`src/rtl/cache_ctrl_pkg.sv`:
```
// lc3b_types: shared cache control types (FSM state, way index, way count)
package lc3b_types;
  typedef enum logic [1:0] {CHECK, WRITEBACK, ALLOCATE} cache_ctrl_state_t;
  typedef logic lc3b_way;
  localparam int CACHE_WAYS = 2;
endpackage

```
`src/rtl/cache_ctrl_perf_cnt.sv`:
```
// cache_perf_cnt: enable-gated wrapping counter
// Ports: clk, reset_n (async active-low), en (count this cycle), count (W-bit value)
module cache_perf_cnt #(
  parameter int W = 16
) (
  input  logic         clk,
  input  logic         reset_n,
  input  logic         en,
  output logic [W-1:0] count
);
  always_ff @(posedge clk or negedge reset_n)
    if (!reset_n) count <= '0;
    else if (en) count <= count + W'(1);
endmodule

```
`src/rtl/cache_ctrl.sv`:
```
// cache_ctrl: control FSM for the 2-way set-associative L1 cache datapath
// Ports: clk, reset_n (async active-low); CPU side mem_read/mem_write/mem_resp;
//   datapath status hit, lru_way, victim_dirty; pmem_read/pmem_write/pmem_resp;
//   array enables data/tag/valid/dirty_write, dirty_in, lru_write, lru_in;
//   mux selects way_sel, data_src_sel, pmem_addr_sel; hit/miss/wb_count.
// Macro CACHE_CTRL_PERF_EN enables the performance counters (tied 0 otherwise).
module cache_ctrl
  import lc3b_types::*;
#(
  parameter int INDEX_WIDTH = 3,
  parameter int CNT_WIDTH   = 16
) (
  input  logic                  clk,
  input  logic                  reset_n,
  input  logic                  mem_read,
  input  logic                  mem_write,
  output logic                  mem_resp,
  input  logic [CACHE_WAYS-1:0] hit,
  input  logic                  lru_way,
  input  logic                  victim_dirty,
  output logic                  pmem_read,
  output logic                  pmem_write,
  input  logic                  pmem_resp,
  output logic [CACHE_WAYS-1:0] data_write,
  output logic [CACHE_WAYS-1:0] tag_write,
  output logic [CACHE_WAYS-1:0] valid_write,
  output logic [CACHE_WAYS-1:0] dirty_write,
  output logic                  dirty_in,
  output logic                  lru_write,
  output logic                  lru_in,
  output logic                  way_sel,
  output logic                  data_src_sel,
  output logic                  pmem_addr_sel,
  output logic [CNT_WIDTH-1:0]  hit_count,
  output logic [CNT_WIDTH-1:0]  miss_count,
  output logic [CNT_WIDTH-1:0]  wb_count
);
  if (INDEX_WIDTH < 1 || CNT_WIDTH < 1) begin : g_bad_param
    $error("cache_ctrl: INDEX_WIDTH and CNT_WIDTH must be positive");
  end
  cache_ctrl_state_t state, next;
  lc3b_way victim_q, w;
  logic req, is_hit;
  assign req    = mem_read | mem_write;
  assign is_hit = |hit;
  // hit=2'b11 is illegal; way 0 takes priority
  assign w = ~hit[0];
  always_ff @(posedge clk or negedge reset_n)
    if (!reset_n) begin
      state    <= CHECK;
      victim_q <= 1'b0;
    end else begin
      state <= next;
      if (state == CHECK && req && !is_hit) victim_q <= lru_way;
    end
  // Everything is held at 0 while reset_n is low so no strobe leaks out during reset
  always_comb begin
    next          = state;
    mem_resp      = 1'b0;
    pmem_read     = 1'b0;
    pmem_write    = 1'b0;
    data_write    = '0;
    tag_write     = '0;
    valid_write   = '0;
    dirty_write   = '0;
    dirty_in      = 1'b0;
    lru_write     = 1'b0;
    lru_in        = 1'b0;
    way_sel       = 1'b0;
    data_src_sel  = 1'b0;
    pmem_addr_sel = 1'b0;
    if (reset_n)
      unique case (state)
        CHECK: begin
          way_sel = lru_way;
          if (req && is_hit) begin
            mem_resp  = 1'b1;
            way_sel   = w;
            lru_write = 1'b1;
            lru_in    = ~w;
            if (mem_write) begin
              data_write[w]  = 1'b1;
              dirty_write[w] = 1'b1;
              dirty_in       = 1'b1;
            end
          end else if (req) next = victim_dirty ? WRITEBACK : ALLOCATE;
        end
        WRITEBACK: begin
          pmem_write    = 1'b1;
          pmem_addr_sel = 1'b1;
          way_sel       = victim_q;
          next          = pmem_resp ? ALLOCATE : WRITEBACK;
        end
        ALLOCATE: begin
          pmem_read = 1'b1;
          way_sel   = victim_q;
          if (pmem_resp) begin
            data_write[victim_q]  = 1'b1;
            tag_write[victim_q]   = 1'b1;
            valid_write[victim_q] = 1'b1;
            dirty_write[victim_q] = 1'b1;
            data_src_sel          = 1'b1;
            next                  = CHECK;
          end
        end
        default: next = CHECK;
      endcase
  end
`ifdef CACHE_CTRL_PERF_EN
  cache_perf_cnt #(.W(CNT_WIDTH)) u_hit_cnt (
    .clk(clk), .reset_n(reset_n), .en(state == CHECK && req && is_hit), .count(hit_count));
  cache_perf_cnt #(.W(CNT_WIDTH)) u_miss_cnt (
    .clk(clk), .reset_n(reset_n), .en(state == CHECK && req && !is_hit), .count(miss_count));
  cache_perf_cnt #(.W(CNT_WIDTH)) u_wb_cnt (
    .clk(clk), .reset_n(reset_n), .en(state == WRITEBACK && pmem_resp), .count(wb_count));
`else
  assign hit_count  = '0;
  assign miss_count = '0;
  assign wb_count   = '0;
`endif
endmodule

```
`config.mk`:
```
export PLATFORM = asap7
export DESIGN_NAME = cache_ctrl
export DESIGN_NICKNAME = d
export VERILOG_FILES = /design/src/rtl/cache_ctrl_pkg.sv /design/src/rtl/cache_ctrl_perf_cnt.sv /design/src/rtl/cache_ctrl.sv
export SDC_FILE = /design/constraint.sdc
export NUM_CORES = 1
export LEC_CHECK = 0
export ABC_CLOCK_PERIOD_IN_PS = 560
export BUFFER_PORTS_ARGS = -buffer_cell BUFx2_ASAP7_75t_R
export CAP_MARGIN = 0
export CORE_MARGIN = 1.5
export CORE_UTILIZATION = 40
export CORNER = WC
export CTS_CLUSTER_DIAMETER = 20
export CTS_CLUSTER_SIZE = 28
export DETAILED_ROUTE_END_ITERATION = 8
export PLACE_DENSITY = 0.84
export SLEW_MARGIN = 20
export SYNTH_ARGS = -nofsm -noshare
export SYNTH_HDL_FRONTEND = slang
export SYNTH_HIERARCHICAL = 1
export SYNTH_MINIMUM_KEEP_SIZE = 0
export SYNTH_SLANG_ARGS = --single-unit
```
`constraint.sdc`:
```
# times in ps, capacitances in fF
create_clock -name clk -period 560 [get_ports clk]
set_input_delay 28 -clock clk [delete_from_list [all_inputs] [get_ports clk]]
set_output_delay 28 -clock clk [all_outputs]
set_load 0.5 [all_outputs]
```
==> results of run 1 <==
-- kinds of logic (layout without fill, tap and decap cells) --
family / count (synthesis) / in the layout
buffers and inverters: 66 / 36
AND/OR/NAND/NOR: 22 / 22
AO/OA/AOI/OAI: 8 / 8
flip-flops: 3 / 3
other: 2 / 51
XOR/XNOR: 1 / 1
-- per-stage QoR --
step / area (um^2) / cells / setup WS (ps)
after floorplan: 11.3 / 151 / 218
after global placement: 9.58 / 150 / 232
after detailed placement: 9.58 / 150 / 228
after CTS: 9.94 / 155 / 172
after global routing: 9.94 / 155 / 161
final: 9.94 / 155 / 173
-- sequential cells by signal, indices dropped and copies added, names as in the netlist --
| register | count |
|---|---|
| state | 2 |
| victim_q | 1 |
-- layer usage --
| layer | global-route usage, % | vias up | wire [um] |
|---|---|---|---|
| M1 | - | 260 | - |
| M2 | 8.06 | 323 | 74 |
| M3 | 7.27 | 84 | 82 |
| M4 | 2.91 | 35 | 39 |
| M5 | 4.02 | 0 | 31 |
| M6 | 0 | 0 | 0 |
| M7 | 0 | - | 0 |
-- power groups by stage --
stage | clock network, W | registers [W] | logic (W)
floorplan | 0 | 0.00000934 | 0.0000212
CTS | 0.00000812 | 0.00000953 | 0.0000201
global route | 0.00000838 | 0.00000972 | 0.0000217
detailed placement | 0 | 0.00000957 | 0.0000199
finish | 0.00000801 | 0.00000956 | 0.0000202
global placement | 0 | 0.00000948 | 0.0000198
-- cell type report --
| cell class | instances | area [um^2] |
|---|---|---|
| tie cells | 51 | 2.23 |
| repair buffers | 26 | 1.90 |
| flip-flops and latches | 3 | 1.14 |
| well taps | 34 | 0.991 |
| multi-input cells | 31 | 3.09 |
| inverters | 6 | 0.306 |
| clock buffers | 4 | 0.292 |
| fillers | 143 | 11.9 |
-- timing repair --
item / CTS / global route
setup endpoints to repair: 0 / 0
hold buffers: 1 / 0
endpoints found under the hold margin: 3 / 0
-- worst max path at each step --
stage                          end                  from  cells past startpoint
floorplan           dirty_write[0]  state[1]$_DFFE_PN0P_                      6
global placement     data_write[1]  state[1]$_DFFE_PN0P_                      4
detailed placement  dirty_write[1]  state[1]$_DFFE_PN0P_                      4
CTS                 dirty_write[1]  state[1]$_DFFE_PN0P_                      4
global route         data_write[0]  state[1]$_DFFE_PN0P_                      4
finish              dirty_write[1]  state[1]$_DFFE_PN0P_                      4
-- critical path, stage by stage, from the launching register on --
cell and delay [ps]:
DFFASRHQNx1 132, INVx4 29, AND4x1 65, AO32x1 52, BUFx2 30
-- cells in the final DEF (no fill, tap or decap) --
cell         instances
TIELOx1             48
BUFx2               30
AND3x1               7
INVx1                5
AO32x1               4
AND2x2               4
NOR2x1               3
DFFASRHQNx1          3
TIEHIx1              3
OR2x2                2
OA21x2               2
AND3x2               1
INVx4                1
AND4x1               1
XOR2x2               1
AO21x1               1
OAI21x1              1
AND5x1               1
AND4x2               1
OR4x1                1
OR5x1                1
-- cells in the mapped netlist, types with 2 or more instances --
master       instances  area [um^2]
BUFx2               55         4.01
AND3x1               7        0.612
INVx1                5        0.219
AND2x2               4        0.350
AO32x1               4        0.467
BUFx3                3        0.262
DFFASRHQNx1          3         1.14
NOR2x1               3        0.262
BUFx6f               2        0.292
OA21x2               2        0.204
OR2x2                2        0.175
==> summary.md, run 1 <==
| Metric | Value |
|---|---|
| First-pass GRT wire length | `333 um` |
| Worst setup path category | `register to primary output` |
| Simple-gate portion of the synthesized area | `22.4%` |
| Synthesized area | `9.19 um^2` |
| Worst min path class | `input pin to asynchronous set/reset pin` |
| Port bufs | `25` |
| Worst setup SP type | `register` |
| Register area share after synthesis | `12.4%` |
| DRT antenna net count | `0` |
| Critical Path End Type | `primary output` |
| Worst r2r path cells | `3` |
| H-tree levels | `1` |
| Post-synth top flop | `DFFASRHQNx1` |
| Ports | `74` |
| Worst skew pair latency | `49 ps` |
| Finished Core Util | `45.6%` |
| Via count | `702` |
| Layout cell share with drive strength beyond 1 | `34.7%` |
| CP Data Arrival Time | `359 ps` |
| Avg Inst Size Synth | `0.0900 um^2` |
| Slew Viols, Final | `0` |
| Die Height | `7.79 um` |
| YS warnings | `32` |
| CTS tree | `built` |
| Vias in the first global route | `722` |
| Gr usage total | `4.43%` |
| Int Pwr | `0.0000235 W` |
| RSZ-0062 raised after global routing | `no` |
| Worst path required time | `532 ps` |
| Ys async rst share | `100%` |
| Sw power | `0.0000142 W` |
| Reg-to-Reg End | `state[1]$_DFFE_PN0P_` |
| Clock sink count | `3` |
| Sw Ratio | `37.6%` |
| Tightest Pin Transition | `115 ps` |
| Pwr/cell area | `3800 mW/mm^2` |
| Grt total ovfl | `0` |
| Die width | `7.79 um` |
| Largest net degree at the start of global routing | `14` |
| Cts repair resizes | `0` |
| Clk pin slew, worst setup/hold paths | `14 ps` |
| Root Buffer | `BUFx2` |
| Gate power share | `53.5%` |
| Main combinational cell family by area after synthesis | `buffers and inverters` |
| TritonCTS buffer count | `3` |
| Synth Register Bits | `3` |
| Worst hold slack | `4.01 ps` |
| Max-cap viol count | `0` |
| Detail Placement HPWL | `211 um` |
| DRC | `0` |
| Starting density of the core | `42.1%` |
| Core area | `21.8 um^2` |
| Pleak | `93.8 nW` |
| Cell Rows | `17` |
| Total wire length | `228 um` |
| Worst slew margin | `64.1%` |
| Peak VDD IR | `1.42 mV` |
| R2R setup slack | `264 ps` |
| Syn Inst Count | `102` |
| Outcome | `finished clean` |
| Diode count | `0` |
| Vias per cell | `4.53` |
| Compound-cell area share of the yosys netlist | `9.52%` |
| Setup Fix Bufs, Post-CTS | `0` |
| Setup TNS | `0 ps` |
| Drt initial violations | `28` |
| Layout Area Growth over Synthesis | `8.26%` |
| Adder-Cell Fraction of Synth Area | `0%` |
| Die ar. | `60.7 um^2` |
| Fmax | `2580 MHz` |
| Drt wl/cell | `1.47 um` |
| Minimum clock period | `387 ps` |
| Share of power burned in registers | `25.3%` |
| Placer congestion estimate | `0.466` |
| Layout Nets | `131` |
| Crit Reg-Reg Startpoint | `state[1]$_DFFE_PN0P_` |
| Period utilisation layout | `69.2%` |
| Tot Pwr | `0.0000378 W` |
| Hold Fails Final Rpt | `0` |
| XOR/XNOR Fraction of Synth Area | `1.75%` |
| CP Max Fanout | `7` |
| Synth unique cells | `23` |
| Final Setup Violations | `0` |
| Clock power frac | `21.2%` |
| Drt pass-1 iters | `2` |
| Clock tree buffer depth | `2` |
| Clock Skews | `1.96 ps` |
(Power assumes the default switching activity.)
==> inputs of run 2 (changes only) <==
--- a/config.mk
+++ b/config.mk
@@ -5,7 +5,8 @@
 export SDC_FILE = /design/constraint.sdc
 export NUM_CORES = 1
 export LEC_CHECK = 0
-export ABC_CLOCK_PERIOD_IN_PS = 560
+export ABC_AREA = 1
+export ABC_CLOCK_PERIOD_IN_PS = 370
 export BUFFER_PORTS_ARGS = -buffer_cell BUFx2_ASAP7_75t_R
 export CAP_MARGIN = 0
 export CORE_MARGIN = 1.5
@@ -14,7 +15,7 @@
 export CTS_CLUSTER_DIAMETER = 20
 export CTS_CLUSTER_SIZE = 28
 export DETAILED_ROUTE_END_ITERATION = 8
-export PLACE_DENSITY = 0.84
+export PLACE_DENSITY = 0.8
 export SLEW_MARGIN = 20
 export SYNTH_ARGS = -nofsm -noshare
 export SYNTH_HDL_FRONTEND = slang
==> constraint.sdc (replaced) <==
# times in ps, capacitances in fF
create_clock -name clk -period 370 [get_ports clk]
set_input_delay 18.5 -clock clk [delete_from_list [all_inputs] [get_ports clk]]
set_output_delay 18.5 -clock clk [all_outputs]
set_load 0.5 [all_outputs]
==> summary.md, run 2 <==
| Metric | Value |
|---|---|
| Outcome | `finished clean` |
| Tightest Pin Transition | `91.6 ps (-23.2 ps)` |
| Layout Nets | `155 (+18%)` |
| DRC | `0 (unchanged)` |
| Peak VDD IR | `2.99 mV (+110%)` |
| Pleak | `117 nW (+25%)` |
| Worst setup path category | `register to primary output` |
| Most common cell after layout, fill and taps aside | `TIELOx1` |
| Top flop regs | `state x2, victim_q x1` |
| Cts repair resizes | `0 (unchanged)` |
| Gr usage total | `4.50% (+0.069 points)` |
| Worst min path class | `input pin to register` |
| Max-cap viol count | `0 (unchanged)` |
| Cell Rows | `18 (+1)` |
| Number of fill cells in the layout | `160 (+12%)` |
| Place WS | `40.9 ps (-187 ps)` |
| Avg Inst Size Synth | `0.0920 um^2 (+2.2%)` |
| PnR worst setup slack | `13.9 ps (-159 ps)` |
| Pwr/cell area | `7760 mW/mm^2 (+100%)` |
| Ys async rst share | `100% (unchanged)` |
| Clock Skews | `1.82 ps (-0.145 ps)` |
| Synth top area share | `36.9% (-6.8 points)` |
| YS warnings | `32 (unchanged)` |
| Die Height | `8.17 um (+4.8%)` |
| Clk pin slew, worst setup/hold paths | `14 ps (about the same)` |
| H-tree levels | `1 (unchanged)` |
| Diode count | `0 (unchanged)` |
| Critical Path End Type | `primary output` |
| Worst path required time | `352 ps (-181 ps)` |
| Period utilisation layout | `96.2%` |
| DRT antenna net count | `0 (unchanged)` |
| Top reg by flops | `state` |
| Detail Placement HPWL | `244 um (+15%)` |
| First-pass GRT wire length | `385 um (+16%)` |
| Post-synth top flop | `DFFASRHQNx1` |
| Hold Fails Final Rpt | `0 (unchanged)` |
| CP Max Fanout | `4 (-3)` |
| Number of flip-flops in the largest register | `2 (unchanged)` |
| Core area | `24.9 um^2 (+14%)` |
| Vias in the first global route | `837 (+16%)` |
| Grt total ovfl | `0 (unchanged)` |
| Largest net degree at the start of global routing | `8 (-6)` |
| Setup TNS | `0 ps (unchanged)` |
| Via count | `802 (+14%)` |
| Drt pass-1 iters | `2 (unchanged)` |
| Clock tree buffer depth | `2 (unchanged)` |
| Synth Register Bits | `3 (unchanged)` |
| Die width | `8.17 um (+4.8%)` |
| Synthesized area | `10.7 um^2 (+16%)` |
| Total wire length | `259 um (+14%)` |
| Minimum clock period | `356 ps` |
| Layout cell share with drive strength beyond 1 | `33.1% (-1.6 points)` |
| Root Buffer | `BUFx2` |
| Register area share after synthesis | `10.7% (-1.7 points)` |
| Final Setup Violations | `0 (unchanged)` |
| Fmax | `2810 MHz` |
| Vias per cell | `4.43 (-2.2%)` |
| Port bufs | `25 (unchanged)` |
| Post-synth top cells | `54 x BUFx2, 9 x NOR2x1, 8 x AND3x1, 8 x OAI21x1, 7 x INVx1` |
| TritonCTS buffer count | `3 (unchanged)` |
| Most common cell in the synthesized netlist | `BUFx2` |
| Finished Core Util | `50.0% (+4.4 points)` |
| Ranking of synthesized cells by area | `BUFx2 37%, DFFASRHQNx1 11%, OAI21x1 8.7%, NOR2x1 7.4%, AND3x1 6.6%` |
| Cell taking the most area after synthesis | `BUFx2` |
| Syn Inst Count | `116 (+14%)` |
| Synth unique cells | `21 (-8.7%)` |
| Commonest cells after routing, fill and taps aside | `48 x TIELOx1, 34 x BUFx2, 9 x NOR2x1` |
| Clock sink count | `3 (unchanged)` |
| Worst skew pair latency | `49 ps (about the same)` |
| Slew Viols, Final | `0 (unchanged)` |
| Worst setup SP type | `register` |
| CP Data Arrival Time | `338 ps (-22 ps)` |
| Drt initial violations | `2 (-93%)` |
| Starting density of the core | `42.8% (+0.70 points)` |
| Layout Area Growth over Synthesis | `16.8%` |
| Die ar. | `66.7 um^2 (+9.8%)` |
| RSZ-0062 raised after global routing | `no` |
| Placer congestion estimate | `0.474 (+1.7%)` |
| Worst slew margin | `71.4% (+7.3 points)` |
| Drt wl/cell | `1.43 um (-2.7%)` |
| CTS tree | `built` |
| Ports | `74 (unchanged)` |
==> run 2: layout make-up <==
type                       instances  area, um^2  share of cell area, %
tie                               51        2.23                   17.9
timing repair buffer              31        2.33                   18.7
tap                               36        1.05                   8.42
multi-input combinational         45        4.81                   38.6
inverter                          11       0.612                   4.91
sequential                         3        1.14                   9.12
clock buffer                       4       0.292                   2.34
==> run 2: cells by family after synthesis <==
group	count (synthesis)	synth area share, %
other cells	2	0.820
simple gates	29	27.2
flops	3	10.7
buf+inv	66	43.4
compound gates	16	17.9
==> run 2: power by group <==
part	switching, W	internal [W]
sequential	0.00000393	0.0000122
clock	0.00000362	0.00000838
combinational	0.0000403	0.0000282
total	0.0000478	0.0000488
==> run 2: critical path, cell delays in order, from the launching register on <==
cell and delay, ps:
DFFASRHQNx1 121, NAND2x2 54, INVx5 20, AND3x1 26, OA21x2 37, BUFx2 29
==> run 2: per-layer routing <==
layer / GRT usage (%) / share of wire [%] / wire [um] / up-vias
M3: 8.62 / 43 / 112 / 87
M6: 0 / 0 / 0 / 0
M1: - / - / - / 314
M7: 0 / 0 / 0 / -
M4: 3.29 / 14 / 37 / 40
M2: 7.38 / 31 / 79 / 361
M5: 3.04 / 11 / 29 / 0
==> run 2: worst paths after layout <==
kind                                            from                    to  slack, ps  depth (start not counted)
min in group asynchronous                    reset_n  state[0]$_DFFE_PN0P_         26                          3
worst min-delay path                    victim_dirty  state[0]$_DFFE_PN0P_         11                          3
max in group asynchronous                    reset_n  victim_q$_DFFE_PN0P_        322                          3
worst min register to register  state[1]$_DFFE_PN0P_  state[1]$_DFFE_PN0P_        124                          4
worst max register to register  state[0]$_DFFE_PN0P_  state[1]$_DFFE_PN0P_         36                          6
worst max-delay path            state[0]$_DFFE_PN0P_         data_write[0]         14                          5
==> run 2: repair_timing <==
action	CTS	global route
setup buffers	3	1
hold buffers	2	0
pin swaps	0	1
setup endpoints to repair	2	2
hold endpoints to repair	3	0
==> run 2: stage by stage <==
stage	hold WS (ps)	instance area (um^2)	total power, W	cells
after floorplan	-9.75	12.8	0.0000729	165
after global placement	20.3	11.7	0.0000768	171
after detailed placement	20.6	11.7	0.0000783	171
after CTS	9.54	12.4	0.0000953	180
after global routing	10.7	12.5	0.000102	181
final	10.6	12.5	0.0000967	181
==> inputs of run 3 (changes only) <==
==> constraint.sdc (replaced) <==
# times in ps, capacitances in fF
create_clock -name clk -period 370 [get_ports clk]
set_input_delay 37 -clock clk [delete_from_list [all_inputs] [get_ports clk]]
set_output_delay 37 -clock clk [all_outputs]
set_load 0.5 [all_outputs]
==> summary.md, run 3 (synthesized netlist as in run 2, its figures left out) <==
| Metric | Value |
|---|---|
| Outcome | `finished clean` |
| Grt total ovfl | `0 (unchanged)` |
| Root Buffer | `BUFx2` |
| Finished Core Util | `51.2% (+1.2 points)` |
| DRT antenna net count | `0 (unchanged)` |
| Vias per cell | `4.56 (+2.9%)` |
| H-tree levels | `1 (unchanged)` |
| Most used cell, CP | `BUFx3` |
| Slew Viols, Final | `0 (unchanged)` |
| Commonest cells after routing, fill and taps aside | `48 x TIELOx1, 24 x BUFx2, 11 x BUFx3` |
| CP Data Arrival Time | `331 ps (-7 ps)` |
| Drt pass-1 iters | `2 (unchanged)` |
| Die ar. | `66.7 um^2 (unchanged)` |
| Critical Path End Type | `primary output` |
| Drt wl/cell | `1.45 um (+0.99%)` |
| Post-DP Area | `11.7 um^2 (+0.63%)` |
| Clock tree buffer depth | `2 (unchanged)` |
| Pwr/cell area | `8010 mW/mm^2 (+3.3%)` |
| Layout Nets | `156 (+0.65%)` |
| Final Setup Violations | `0 (unchanged)` |
| Most common cell after layout, fill and taps aside | `TIELOx1` |
| Worst skew pair latency | `50 ps (about the same)` |
| Minimum clock period | `368 ps (+11.7 ps)` |
| Hold Fails Final Rpt | `0 (unchanged)` |
| Starting density of the core | `42.8% (unchanged)` |
| Layout Area Growth over Synthesis | `19.5%` |
| CP Max Fanout | `3 (-1)` |
| DRC | `0 (unchanged)` |
| Total wire length | `263 um (+1.5%)` |
| Worst r2r path cells | `6 (unchanged)` |
| Via count | `830 (+3.5%)` |
| Detail Placement HPWL | `238 um (-2.5%)` |
| PnR worst setup slack | `2.16 ps (-11.7 ps)` |
| Die Height | `8.17 um (unchanged)` |
| Worst setup path category | `register to primary output` |
| Gr usage total | `4.50% (about the same)` |
| Die width | `8.17 um (unchanged)` |
| First-pass GRT wire length | `387 um (+0.52%)` |
| TritonCTS buffer count | `3 (unchanged)` |
| Tightest Pin Transition | `83.7 ps (-7.81 ps)` |
| Peak VDD IR | `3.48 mV (+16%)` |
| Pleak | `130 nW (+11%)` |
| Drt initial violations | `4 (+2)` |
| Fmax | `2720 MHz (-3.2%)` |
| Place WS | `35.8 ps (-5.10 ps)` |
| Number of flip-flops in the largest register | `2 (unchanged)` |
| Top flop regs | `state x2, victim_q x1` |
| RSZ-0062 raised after global routing | `yes` |
| Diode count | `0 (unchanged)` |
| Ports | `74 (unchanged)` |
| Worst min path class | `input pin to asynchronous set/reset pin` |
| Period utilisation layout | `99.4% (+3.2 points)` |
| Clk pin slew, worst setup/hold paths | `14 ps (about the same)` |
| Clock Skews | `2.12 ps (+0.304 ps)` |
| Cell Rows | `18 (unchanged)` |
| Core area | `24.9 um^2 (unchanged)` |
| Vias in the first global route | `832 (-0.60%)` |
| CTS tree | `built` |
| Placer congestion estimate | `0.474 (unchanged)` |
| Worst path required time | `333 ps (-18 ps)` |
| DP Cell Count | `172 (+0.58%)` |
| Largest net degree at the start of global routing | `9 (+1)` |
| Top reg by flops | `state` |
| Crit-path cells | `BUFx3 -> NAND2x2 -> OR3x1 -> AOI21x1 -> BUFx3` |
| Max-cap viol count | `0 (unchanged)` |
| Crit path largest cell delay | `111 ps (-10 ps)` |
| Worst path slowest cell | `DFFASRHQNx1` |
| Final std cells w/o fill | `182 (+0.55%)` |
| Fin area | `12.8 um^2 (+2.3%)` |
| Worst setup SP type | `register` |
| Layout cell share with drive strength beyond 1 | `34.2% (+1.1 points)` |
| Port bufs | `25 (unchanged)` |
| Worst slew margin | `73.8% (+2.4 points)` |
| Clock sink count | `3 (unchanged)` |
## run 3: cell types whose count changed in the layout (fill, tap and decap cells not counted), sizes merged
cell and delta:
BUF +1
## run 3: power breakdown
| part | switching (W) | internal [W] | leakage (nW) |
|---|---|---|---|
| registers | 0.00000354 | 0.0000122 | 7.02 |
| logic | 0.0000423 | 0.0000320 | 119 |
| clock network | 0.00000370 | 0.00000838 | 3.77 |
## run 3: final timing paths
kind	start	endpoint	slack, ps
setup / recovery	state[0]$_DFFE_PN0P_	dirty_write[1]	2
hold / removal	reset_n	victim_q$_DFFE_PN0P_	11
setup reg to reg	state[0]$_DFFE_PN0P_	state[1]$_DFFE_PN0P_	42
hold reg to reg	state[0]$_DFFE_PN0P_	state[0]$_DFFE_PN0P_	129
max in group asynchronous	reset_n	state[1]$_DFFE_PN0P_	341
min in group clk	victim_dirty	state[0]$_DFFE_PN0P_	27
## run 3: area by class of cell
| cell class | count | area (um^2) |
|---|---|---|
| fillers | 167 | 12.2 |
| clock buffers | 4 | 0.292 |
| inverters | 11 | 0.612 |
| flip-flops and latches | 3 | 1.14 |
| tie cells | 51 | 2.23 |
| well taps | 36 | 1.05 |
| repair buffers | 32 | 2.57 |
| multi-input cells | 45 | 4.87 |
## run 3: through the flow
step	hold slack (ps)	power (W)	TNS, ps
after floorplan	8.75	0.0000729	0
after global placement	38.7	0.0000778	0
after detailed placement	40.1	0.0000789	0
after CTS	9.78	0.0000976	-16.7
after global routing	9.09	0.000108	-47.9
final	10.9	0.000102	0
## run 3: repair_timing
item | in CTS | in global routing
hold endpoints to repair | 3 | 0
setup buffers | 4 | 1
hold buffers | 1 | 0
gates resized for setup | 5 | 7
pin swaps | 4 | 3
setup endpoints to repair | 4 | 12
## run 3: critical path, delay by kind of cell, from the launching register on
kind	cells	cell delay (ps)
flip-flops	1	111
buffers and inverters	2	79
AND/OR/NAND/NOR	2	67
AO/OA/AOI/OAI	1	23
## run 3: per-layer routing
metal	part of all wire (%)	vias up	routed length [um]	GRT usage, %
M7	0	-	0	0
M6	0	0	0	0
M5	14	0	37	4.15
M4	13	40	35	3.17
M3	41	85	107	7.87
M2	31	389	81	7.39
M1	-	316	-	-
